File: src/rtl/rf_watch_pkg.sv
// Shared types and helpers for the register-file watch/check engine.
package rf_watch_pkg;

  localparam int REG_IDX_W = 5;

  typedef enum logic [2:0] {
    IDLE    = 3'd0,
    ARMED   = 3'd1,
    CHECK   = 3'd2,
    PASS    = 3'd3,
    FAIL    = 3'd4,
    TIMEOUT = 3'd5
  } ch_state_t;

  // Index width for n items, never below one bit so single-channel builds still have a port.
  function automatic int clog2_min1(input int n);
    int r;
    r = 0;
    for (int i = 0; i < 31; i++) begin
      if ((32'd1 << i) < 32'(n)) r = i + 1;
    end
    return (r < 1) ? 1 : r;
  endfunction

endpackage

File: src/rtl/rf_watch_channel.sv
// One watch channel: latched trigger/check config, timeout counter and result FSM.
module rf_watch_channel
  import rf_watch_pkg::*;
#(
  parameter int XLEN            = 32,
  parameter int TIMEOUT_W       = 16,
  parameter int TIMEOUT_DEFAULT = 1000
) (
  input  logic                 clk,
  input  logic                 rst,
  input  logic                 clear,
  input  logic                 arm,
  input  logic [REG_IDX_W-1:0] cfg_trig_reg,
  input  logic [XLEN-1:0]      cfg_trig_val,
  input  logic [REG_IDX_W-1:0] cfg_chk_reg,
  input  logic [XLEN-1:0]      cfg_chk_val,
  input  logic [TIMEOUT_W-1:0] cfg_timeout,
  input  logic [XLEN-1:0]      trig_data,
  input  logic [XLEN-1:0]      chk_data,
  output logic [REG_IDX_W-1:0] trig_reg,
  output logic [REG_IDX_W-1:0] chk_reg,
  output logic                 active,
  output logic                 enter_fail,
  output logic                 enter_timeout,
  output logic                 busy,
  output logic                 pass,
  output logic                 fail,
  output logic                 timeout
);

  localparam logic [TIMEOUT_W-1:0] CNT_ONE = {{(TIMEOUT_W-1){1'b0}}, 1'b1};
  localparam logic [TIMEOUT_W-1:0] CNT_DEF = TIMEOUT_W'(TIMEOUT_DEFAULT);

  ch_state_t              state_r, state_next_s;
  logic [TIMEOUT_W-1:0]   cnt_r, cnt_next_s, cnt_load_s;
  logic [REG_IDX_W-1:0]   trig_reg_r, chk_reg_r;
  logic [XLEN-1:0]        trig_val_r, chk_val_r;
  logic                   busy_r, pass_r, fail_r, timeout_r;

  assign cnt_load_s = (cfg_timeout == {TIMEOUT_W{1'b0}}) ? CNT_DEF : cfg_timeout;

  // Next state: clear beats arm, arm beats normal advance; a trigger match beats expiry.
  always_comb begin
    state_next_s = state_r;
    cnt_next_s   = cnt_r;
    if (clear) begin
      state_next_s = IDLE;
    end else if (arm) begin
      state_next_s = ARMED;
      cnt_next_s   = cnt_load_s;
    end else begin
      case (state_r)
        ARMED: begin
          if (trig_data == trig_val_r) begin
            state_next_s = CHECK;
          end else if (cnt_r == CNT_ONE) begin
            state_next_s = TIMEOUT;
          end else begin
            cnt_next_s = cnt_r - CNT_ONE;
          end
        end
        CHECK: begin
          if (chk_data == chk_val_r) begin
            state_next_s = PASS;
          end else begin
            state_next_s = FAIL;
          end
        end
        default: state_next_s = state_r;
      endcase
    end
  end

  assign active        = (state_r == ARMED) || (state_r == CHECK);
  assign enter_fail    = (state_r == CHECK) && (state_next_s == FAIL);
  assign enter_timeout = (state_r == ARMED) && (state_next_s == TIMEOUT);
  assign trig_reg      = trig_reg_r;
  assign chk_reg       = chk_reg_r;

  // State and timeout counter.
  always_ff @(posedge clk or negedge rst) begin
    if (!rst) begin
      state_r <= IDLE;
      cnt_r   <= {TIMEOUT_W{1'b0}};
    end else begin
      state_r <= state_next_s;
      cnt_r   <= cnt_next_s;
    end
  end

  // Latched configuration, captured only on an accepted arm.
  always_ff @(posedge clk or negedge rst) begin
    if (!rst) begin
      trig_reg_r <= {REG_IDX_W{1'b0}};
      trig_val_r <= {XLEN{1'b0}};
      chk_reg_r  <= {REG_IDX_W{1'b0}};
      chk_val_r  <= {XLEN{1'b0}};
    end else if (arm && !clear) begin
      trig_reg_r <= cfg_trig_reg;
      trig_val_r <= cfg_trig_val;
      chk_reg_r  <= cfg_chk_reg;
      chk_val_r  <= cfg_chk_val;
    end
  end

  // Registered status decode, one cycle behind the state.
  always_ff @(posedge clk or negedge rst) begin
    if (!rst) begin
      busy_r    <= 1'b0;
      pass_r    <= 1'b0;
      fail_r    <= 1'b0;
      timeout_r <= 1'b0;
    end else begin
      busy_r    <= active;
      pass_r    <= (state_r == PASS);
      fail_r    <= (state_r == FAIL);
      timeout_r <= (state_r == TIMEOUT);
    end
  end

  assign busy    = busy_r;
  assign pass    = pass_r;
  assign fail    = fail_r;
  assign timeout = timeout_r;

endmodule

File: src/rtl/rf_watch_monitor.sv
// Register-file watch engine: shadows CPU writebacks and runs N_CH trigger/check channels
// with per-channel timeouts, reporting status and the first failing channel.
module rf_watch_monitor
  import rf_watch_pkg::*;
#(
  parameter int N_CH            = 4,
  parameter int XLEN            = 32,
  parameter int TIMEOUT_W       = 16,
  parameter int TIMEOUT_DEFAULT = 1000
) (
  input  logic                          clk,
  input  logic                          rst,
  input  logic                          wb_valid,
  input  logic [REG_IDX_W-1:0]          wb_rd,
  input  logic [XLEN-1:0]               wb_data,
  input  logic                          cfg_valid,
  input  logic [clog2_min1(N_CH)-1:0]   cfg_ch,
  input  logic [REG_IDX_W-1:0]          cfg_trig_reg,
  input  logic [XLEN-1:0]               cfg_trig_val,
  input  logic [REG_IDX_W-1:0]          cfg_chk_reg,
  input  logic [XLEN-1:0]               cfg_chk_val,
  input  logic [TIMEOUT_W-1:0]          cfg_timeout,
  input  logic                          clear,
  output logic [N_CH-1:0]               busy,
  output logic [N_CH-1:0]               pass,
  output logic [N_CH-1:0]               fail,
  output logic [N_CH-1:0]               timeout,
  output logic                          all_done,
  output logic                          ff_valid,
  output logic [clog2_min1(N_CH)-1:0]   ff_ch,
  output logic [XLEN-1:0]               ff_got
);

  localparam int CH_W  = clog2_min1(N_CH);
  localparam int N_REG = 2 ** REG_IDX_W;

  logic [XLEN-1:0]      shadow_r [N_REG];
  logic [REG_IDX_W-1:0] trig_reg_s [N_CH];
  logic [REG_IDX_W-1:0] chk_reg_s [N_CH];
  logic [XLEN-1:0]      trig_data_s [N_CH];
  logic [XLEN-1:0]      chk_data_s [N_CH];
  logic [N_CH-1:0]      arm_s, active_s, enter_fail_s, enter_timeout_s;
  logic                 hit_s;
  logic [CH_W-1:0]      hit_ch_s;
  logic [XLEN-1:0]      hit_got_s;
  logic                 ff_valid_r, started_r, all_done_r;
  logic [CH_W-1:0]      ff_ch_r;
  logic [XLEN-1:0]      ff_got_r;

  // Shadow register file; x0 is never written so it stays zero.
  always_ff @(posedge clk or negedge rst) begin
    if (!rst) begin
      for (int i = 0; i < N_REG; i++) shadow_r[i] <= {XLEN{1'b0}};
    end else if (wb_valid && (wb_rd != {REG_IDX_W{1'b0}})) begin
      shadow_r[wb_rd] <= wb_data;
    end
  end

  for (genvar g = 0; g < N_CH; g++) begin : g_ch
    assign arm_s[g]       = cfg_valid && (cfg_ch == CH_W'(g));
    assign trig_data_s[g] = shadow_r[trig_reg_s[g]];
    assign chk_data_s[g]  = shadow_r[chk_reg_s[g]];

    rf_watch_channel #(
      .XLEN            (XLEN),
      .TIMEOUT_W       (TIMEOUT_W),
      .TIMEOUT_DEFAULT (TIMEOUT_DEFAULT)
    ) u_ch (
      .clk           (clk),
      .rst           (rst),
      .clear         (clear),
      .arm           (arm_s[g]),
      .cfg_trig_reg  (cfg_trig_reg),
      .cfg_trig_val  (cfg_trig_val),
      .cfg_chk_reg   (cfg_chk_reg),
      .cfg_chk_val   (cfg_chk_val),
      .cfg_timeout   (cfg_timeout),
      .trig_data     (trig_data_s[g]),
      .chk_data      (chk_data_s[g]),
      .trig_reg      (trig_reg_s[g]),
      .chk_reg       (chk_reg_s[g]),
      .active        (active_s[g]),
      .enter_fail    (enter_fail_s[g]),
      .enter_timeout (enter_timeout_s[g]),
      .busy          (busy[g]),
      .pass          (pass[g]),
      .fail          (fail[g]),
      .timeout       (timeout[g])
    );
  end

  // Lowest-index channel entering FAIL/TIMEOUT this cycle; scanning downward lets it win.
  always_comb begin
    hit_s     = 1'b0;
    hit_ch_s  = {CH_W{1'b0}};
    hit_got_s = {XLEN{1'b0}};
    for (int i = N_CH - 1; i >= 0; i--) begin
      if (enter_fail_s[i] || enter_timeout_s[i]) begin
        hit_s     = 1'b1;
        hit_ch_s  = CH_W'(i);
        hit_got_s = enter_fail_s[i] ? chk_data_s[i] : {XLEN{1'b0}};
      end else begin
        hit_s = hit_s;
      end
    end
  end

  // Sticky first-failure capture.
  always_ff @(posedge clk or negedge rst) begin
    if (!rst) begin
      ff_valid_r <= 1'b0;
      ff_ch_r    <= {CH_W{1'b0}};
      ff_got_r   <= {XLEN{1'b0}};
    end else if (clear) begin
      ff_valid_r <= 1'b0;
      ff_ch_r    <= {CH_W{1'b0}};
      ff_got_r   <= {XLEN{1'b0}};
    end else if (!ff_valid_r && hit_s) begin
      ff_valid_r <= 1'b1;
      ff_ch_r    <= hit_ch_s;
      ff_got_r   <= hit_got_s;
    end
  end

  // all_done needs at least one arm since reset/clear and nothing still waiting.
  always_ff @(posedge clk or negedge rst) begin
    if (!rst) begin
      started_r  <= 1'b0;
      all_done_r <= 1'b0;
    end else begin
      all_done_r <= started_r && !(|active_s);
      started_r  <= clear ? 1'b0 : (started_r || (|arm_s));
    end
  end

  assign all_done = all_done_r;
  assign ff_valid = ff_valid_r;
  assign ff_ch    = ff_ch_r;
  assign ff_got   = ff_got_r;

endmodule

File: config.mk
export PLATFORM = asap7
export DESIGN_NAME = rf_watch_monitor
export DESIGN_NICKNAME = d
export VERILOG_FILES = /design/src/rtl/rf_watch_pkg.sv /design/src/rtl/rf_watch_channel.sv /design/src/rtl/rf_watch_monitor.sv
export SDC_FILE = /design/constraint.sdc
export NUM_CORES = 2
export LEC_CHECK = 0
export ABC_CLOCK_PERIOD_IN_PS = 935
export BUFFER_PORTS_ARGS = -buffer_cell BUFx3_ASAP7_75t_R
export CAP_MARGIN = 20
export CORE_ASPECT_RATIO = 0.75
export CORE_MARGIN = 3
export CORE_UTILIZATION = 70
export CORNER = BC
export DETAILED_ROUTE_END_ITERATION = 8
export PLACE_DENSITY_LB_ADDON = 0.3
export SETUP_SLACK_MARGIN = 40.0
export SLEW_MARGIN = 15
export SYNTH_ARGS = -nofsm -noshare
export SYNTH_HDL_FRONTEND = slang
export SYNTH_SLANG_ARGS = --single-unit
File: constraint.sdc
# times in ps, capacitances in fF
create_clock -name clk -period 935 [get_ports clk]
set_clock_uncertainty 20 [all_clocks]
set_input_delay 140.25 -clock clk [delete_from_list [all_inputs] [get_ports clk]]
set_output_delay 140.25 -clock clk [all_outputs]
set_load 3 [all_outputs]
## Yosys cells after proc, flatten, opt, wreduce, memory -nomap -nowiden

Cells that the tools add are included.

| word-level totals | value |
|---|---|
| word-level logic and storage cells | 289 |
| input bits | 134 |
| bits in registers | 1449 |
| output and inout port bits | 52 |

| cells by class | value |
|---|---|
| add/sub/neg operators | 4 |
| magnitude comparators | 10 |
| multiplexer cells | 91 |
| reduce and logical (&&, ||, !) cells | 46 |
| eq/ne operators | 51 |
| bitwise gates (word level) | 10 |

Operators by type and width:

| operator | number |
|---|---|
| $bmux 32 s5 | 8 |
| $bwmux 1024 | 1 |
| $mux 32 | 27 |
| $mux 16 | 17 |
| $eq 32x32->1 | 8 |
| $demux 32 s5 | 1 |
| $eq 16x1->1 const B | 4 |
| $sub 16x1->16 const B | 4 |
| $mux 3 | 20 |
| $ge 6x6->1 const B | 9 |
| $not 5->6 | 9 |
| $eq 3x3->1 const B | 16 |
| $eq 3x2->1 const B | 8 |
| $pmux 3 s2 | 4 |
| $logic_and 1x1->1 | 20 |
| $logic_not 16->1 | 1 |
| $ne 2x1->1 const B | 8 |
| $reduce_and 4->1 | 4 |
| $eq 3x1->1 const B | 4 |
| $mux 2 | 6 |
| $reduce_bool 2->1 | 5 |
| $logic_or 1x1->1 | 9 |
| $reduce_or 4->1 | 2 |
| $mux 1 | 7 |
| other kinds (7) | 10 |

## Depth between registers and ports, before layout

| depth | value |
|---|---|
| word-level depth | 19 |
| mapped depth | 21 |

## Cells and area by module

Synthesis repeated with hierarchy kept, for this count alone.

| second synthesis, totals | value |
|---|---|
| cell total of the unflattened synthesis | 20363 |
| area total of the unflattened synthesis | 2314.837 µm² |

By module, submodules not included:

| module | area each (µm²) | times used | cells an instance |
|---|---|---|---|
| rf_watch_monitor | 1992.386 | 1 | 18239 |
| rf_watch_channel | 80.613 | 4 | 531 |

## Worst setup path after synthesis

No wires, ideal clock.

| timing | value |
|---|---|
| kind | register to register |
| start point | register g_ch[1].u_ch.chk_reg_r[0] |
| end point | register ff_got_r[0], in the netlist ff_got[0] |
| data required time | 900.3 ps |
| slack | 445.7 ps |
| setup time | 14.7 ps |
| data arrival time | 454.6 ps |
| stages on the path, launching flop included | 19 |
| buffers on the path | 4 |
| cell sequence | DFFASRHQNx1 BUFx3 AND2x2 BUFx3 BUFx2 OA211x2 OR4x1 AO22x1 OA21x2 OR4x1 OR5x1 OR4x1 AO21x1 OA31x2 OR2x2 OA31x2 NOR2x2 BUFx2 OA21x2 |

| on the way | value |
|---|---|
| longest elaborated chain between the ends | 16 |
| elaborated cells between the ends (all ways) | 23 |

Ends and longest elaborated chain:

| what | RTL line | RTL |
|---|---|---|
| start, declared | rf_watch_channel.sv:36 | `logic [REG_IDX_W-1:0] trig_reg_r, chk_reg_r;` |
| start signal, assigned | rf_watch_channel.sv:96 | `chk_reg_r <= {REG_IDX_W{1'b0}};` |
| start signal, assigned | rf_watch_channel.sv:101 | `chk_reg_r <= cfg_chk_reg;` |
| $not 5->6 (not written as such) (*) | rf_watch_monitor.sv:62 | `assign chk_data_s[g] = shadow_r[chk_reg_s[g]];` |
| $bmux 32 s5 (*) | rf_watch_monitor.sv:62 |  |
| $mux 32 (not written as such) (*) (2 in a row) | rf_watch_monitor.sv:62 |  |
| $eq 32x32->1 | rf_watch_channel.sv:63 | `if (chk_data == chk_val_r) begin` |
| $mux 3 | rf_watch_channel.sv:63 |  |
| $pmux 3 s2 | rf_watch_channel.sv:52 | `case (state_r)` |
| $mux 3 | rf_watch_channel.sv:48 | `end else if (arm) begin` |
| $mux 3 | rf_watch_channel.sv:46 | `if (clear) begin` |
| $eq 3x3->1 (on tied branches) | rf_watch_channel.sv:75, rf_watch_channel.sv:76 |  |
| $logic_and 1x1->1 (on tied branches) | rf_watch_channel.sv:75, rf_watch_channel.sv:76 |  |
| $mux 32 or $logic_or 1x1->1 (tied branches) | rf_watch_monitor.sv:101, rf_watch_monitor.sv:98 |  |
| $mux 32 or $mux 1 (tied branches) (2 in a row) | rf_watch_monitor.sv:98 | `if (enter_fail_s[i] \|\| enter_timeout_s[i]) begin` |
| $mux 32 or $logic_and 1x1->1 (tied branches) | rf_watch_monitor.sv:118 | `end else if (!ff_valid_r && hit_s) begin` |
| $mux 32 or $reduce_bool 2->1 (tied branches) | -- |  |
| end signal, assigned | rf_watch_monitor.sv:113 | `ff_got_r <= {XLEN{1'b0}};` |
| end signal, assigned | rf_watch_monitor.sv:117 | `ff_got_r <= {XLEN{1'b0}};` |
| end signal, assigned | rf_watch_monitor.sv:121 | `ff_got_r <= hit_got_s;` |
| end, declared | rf_watch_monitor.sv:48 | `logic [XLEN-1:0] ff_got_r;` |

Mark *: on every way between the ends. The rest lies on a longest branch, timed or not. The select of a mux whose other input is x is not followed.
A chain may end at the register's enable or synchronous reset.

## Final worst setup path

| timing | value |
|---|---|
| start point | register g_ch[0].u_ch.chk_reg_r[2] |
| end point | register ff_got_r[23], in the netlist ff_got[23] |

| on the way | value |
|---|---|
| longest elaborated chain between the ends | 15 |
| elaborated cells between the ends (all ways) | 21 |

Ends and longest elaborated chain:

| what | RTL line |
|---|---|
| start, declared | rf_watch_channel.sv:36 |
| start signal, assigned | rf_watch_channel.sv:96 |
| start signal, assigned | rf_watch_channel.sv:101 |
| $not 5->6 (not written as such) (*) | rf_watch_monitor.sv:62 |
| $bmux 32 s5 (*) | rf_watch_monitor.sv:62 |
| $mux 32 (not written as such) (*) (2 in a row) | rf_watch_monitor.sv:62 |
| $eq 32x32->1 | rf_watch_channel.sv:63 |
| $mux 3 | rf_watch_channel.sv:63 |
| $pmux 3 s2 | rf_watch_channel.sv:52 |
| $mux 3 | rf_watch_channel.sv:48 |
| $mux 3 | rf_watch_channel.sv:46 |
| $eq 3x3->1 (on tied branches) | rf_watch_channel.sv:75, rf_watch_channel.sv:76 |
| $logic_and 1x1->1 (on tied branches) | rf_watch_channel.sv:75, rf_watch_channel.sv:76 |
| $mux 32 or $logic_or 1x1->1 (tied branches) | rf_watch_monitor.sv:101, rf_watch_monitor.sv:98 |
| $mux 32 or $mux 1 (tied branches) | rf_watch_monitor.sv:98 |
| $mux 32 or $logic_and 1x1->1 (tied branches) | rf_watch_monitor.sv:118 |
| $mux 32 or $reduce_bool 2->1 (tied branches) | -- |

Marks and branches as above.

==> reports/results.ini <==
[outcome]
status=complete, but fails checks
violations=slew limit

[pwr]
p_per_area_nw_per_um2=7530
peakVddDrop_uv=5160
p_leak_nw=1260

[placement]
post-dp-hpwl_mm=67.4
gp_congestion=0.803
place_inst=19120
portBuffers=185
placed_cell_area_um2=2140
pre_cts_ws_ps=136

[critical_path]
path_max_fanout=42
worstPathArrival_ps=960
path_buf_inv=3
crit_path_start_kind=flip-flop
cp_top_family=simple AND/OR/NAND/NOR gates
critical_path_required_ps=996
end_kind=flip-flop
critPathMaxStageDelay_ps=91
crit_slowest_cell=AND3x1
path_class=reg2reg
crit_chain=BUFx3 -> INVx1 -> AND2x2 -> BUFx3 -> OA211x2 -> OR4x1 -> AO32x1 -> OR2x2 -> XOR2x2 -> AND5x1 -> AO31x2 -> OA211x2 -> OR2x2 -> AND3x1 -> AO221x1 -> OA21x2

[layout]
top_register=shadow_r
drive_gt1_frac=0.268
seq_area_um2=537
top_regs=shadow_r (992), g_ch.u_ch.chk_val_r (128), g_ch.u_ch.trig_val_r (128)
instances_no_fill=19276
layout.cells.most_common=NAND2x1
syn2layout_area_growth_pct=0.258
final_cell_mix=NAND2x1, AO21x1, OA211x2, NOR2x1
num-fill-cells=16781
n_antenna_cell=0
multi_input_area_um2=1430
largest_reg_flops=992
design_area_um2=2190
nNetsFinal=18813

[sta]
finalCritPeriodShare=0.962
hold_viol=0
setup-tns-final_ps=0
slew-limit-headroom=-0.0835
fin_crit_ps=900
setup_viol=0
rsz0062_at_grt=no
setup_ws_ps=35.2
worstMarginPinSlew_ps=347
finalMaxSlewViolations=37
max_freq_mhz=1110

[clock_network]
htree_levels=3
postCtsSetupRepairBufs=0
worstSkewPairLatency_ps=105
cts_resized=0
root_buffer=BUFx16f
cts_buffers=76
hold_buffers=0
clk_pin_slew_ps=15
cts.sink_count=1417
cts_tree=built
clockBufferDepth=3

[grt]
overflow=0
grt_max_degree=131
grt_pass1_wl_mm=133
grt_usage=0.300
grt_pass1_vias=170641

[yosys]
synth_seq_cells=1417
seq_area_frac_synth=0.246
synthXorXnorAreaFrac=0.0142
yosys.area_share.simple=0.285
synth_flop_cell=DFFASRHQNx1
synth_comb_area_leader=compound AO/OA/AOI/OAI gates
yosys_warnings=1
synth-compound-area-share=0.352
synthesis.area_um2=2190
synth_largest_area_cell=DFFASRHQNx1
synthCells=19033
synth-async-reset-ratio=1.00
synth_cell_types=50
syn_area_per_cell_um2=0.115
synthAdderAreaFrac=0
synth_area_leaders=DFFASRHQNx1, OA211x2, NAND2x1
synth_top_area_frac=0.246

[floorplan]
boundaryPins=186
coreArea_um2=3100
floorplan.die_area_um2=3840
die_h_um=54.4
die_w_um=70.5
rows=178
initial_utilization=0.706

[route]
wl_per_cell_um=5.35
via_count=224289
vias_per_cell=11.6
drt-total-wl_mm=103
drc=0
postRouteAntennaNets=0
first_iter_violations=11740
dr.pass1.iters=9

[job]
maxCapViolCount=0

[min_path]
min_path_type=reg2reg

area by class of cell:
cell class / count / share of cell area
tie cells: 1417 / 0.0283
well taps: 536 / 0.00713
flip-flops and latches: 1417 / 0.245
clock inverters: 45 / 0.00366
clock buffers: 94 / 0.0164
inverters: 918 / 0.0186
multi-input cells: 14206 / 0.650
repair buffers: 643 / 0.0309
routing by layer:
layer,vias up,share of wire,GRT usage,wire length [µm]
M1,65368,-,-,-
M2,108281,0.19,0.528,19400
M3,37013,0.36,0.475,37400
M4,10481,0.29,0.304,29500
M5,2959,0.12,0.196,12700
M6,187,0.038,0.0282,3900
M7,-,0.0016,0.00119,166
final timing paths:
path                                                     start  slack (ps)  cells after the start                                  to
max                        g_ch[0].u_ch.chk_reg[2]$_DFFE_PN0P_          35                     16              ff_got[23]$_DFFE_PN0P_
min in group asynchronous                                  rst          37                      1  g_ch[2].u_ch.cnt_r[12]$_DFFE_PN0P_
max reg2reg                g_ch[0].u_ch.chk_reg[2]$_DFFE_PN0P_          35                     16              ff_got[23]$_DFFE_PN0P_
min                         g_ch[1].u_ch.cnt_r[13]$_DFFE_PN0P_          22                      1  g_ch[1].u_ch.cnt_r[13]$_DFFE_PN0P_
min reg2reg                 g_ch[1].u_ch.cnt_r[13]$_DFFE_PN0P_          22                      1  g_ch[1].u_ch.cnt_r[13]$_DFFE_PN0P_
max in group asynchronous                                  rst         567                      3           shadow_r[728]$_DFFE_PN0P_
power breakdown:
group          internal (mW)  total [mW]  switching [mW]
clock                   1.20        2.18           0.977
sequential              2.76        4.11            1.35
combinational           4.68        10.2            5.54
synth_stat cells, drive strengths merged, types with 70 or more instances:
cell type / number
AND2: 733
AND3: 297
AND4: 147
AO21: 2824
AO221: 283
AO32: 260
AOI21: 81
AOI211: 92
AOI22: 102
AOI221: 111
BUF: 2491
DFFASRHQN: 1417
INV: 918
NAND2: 2837
NOR2: 1864
OA21: 484
OA211: 2526
OR2: 104
OR3: 341
OR4: 515
OR5: 70
XNOR2: 133
logic make-up (layout without fill, tap and decap cells):
| kind of cell | after synthesis | count (layout) |
|---|---|---|
| other cells | 1 | 1417 |
| simple gates | 6959 | 6959 |
| xor+xnor | 194 | 194 |
| buf+inv | 3409 | 1700 |
| compound gates | 7053 | 7053 |
| flops | 1417 | 1417 |
per-stage QoR:
step	hold WS [ps]	util	power (mW)
final	21.7	0.708	16.5
after global routing	23.4	0.708	16.3
after CTS	14.4	0.706	15.7
after detailed placement	21.0	0.692	13.6
after global placement	20.8	0.692	13.5
after floorplan	19.3	-	11.8
Power figures use the tool's default switching activity.
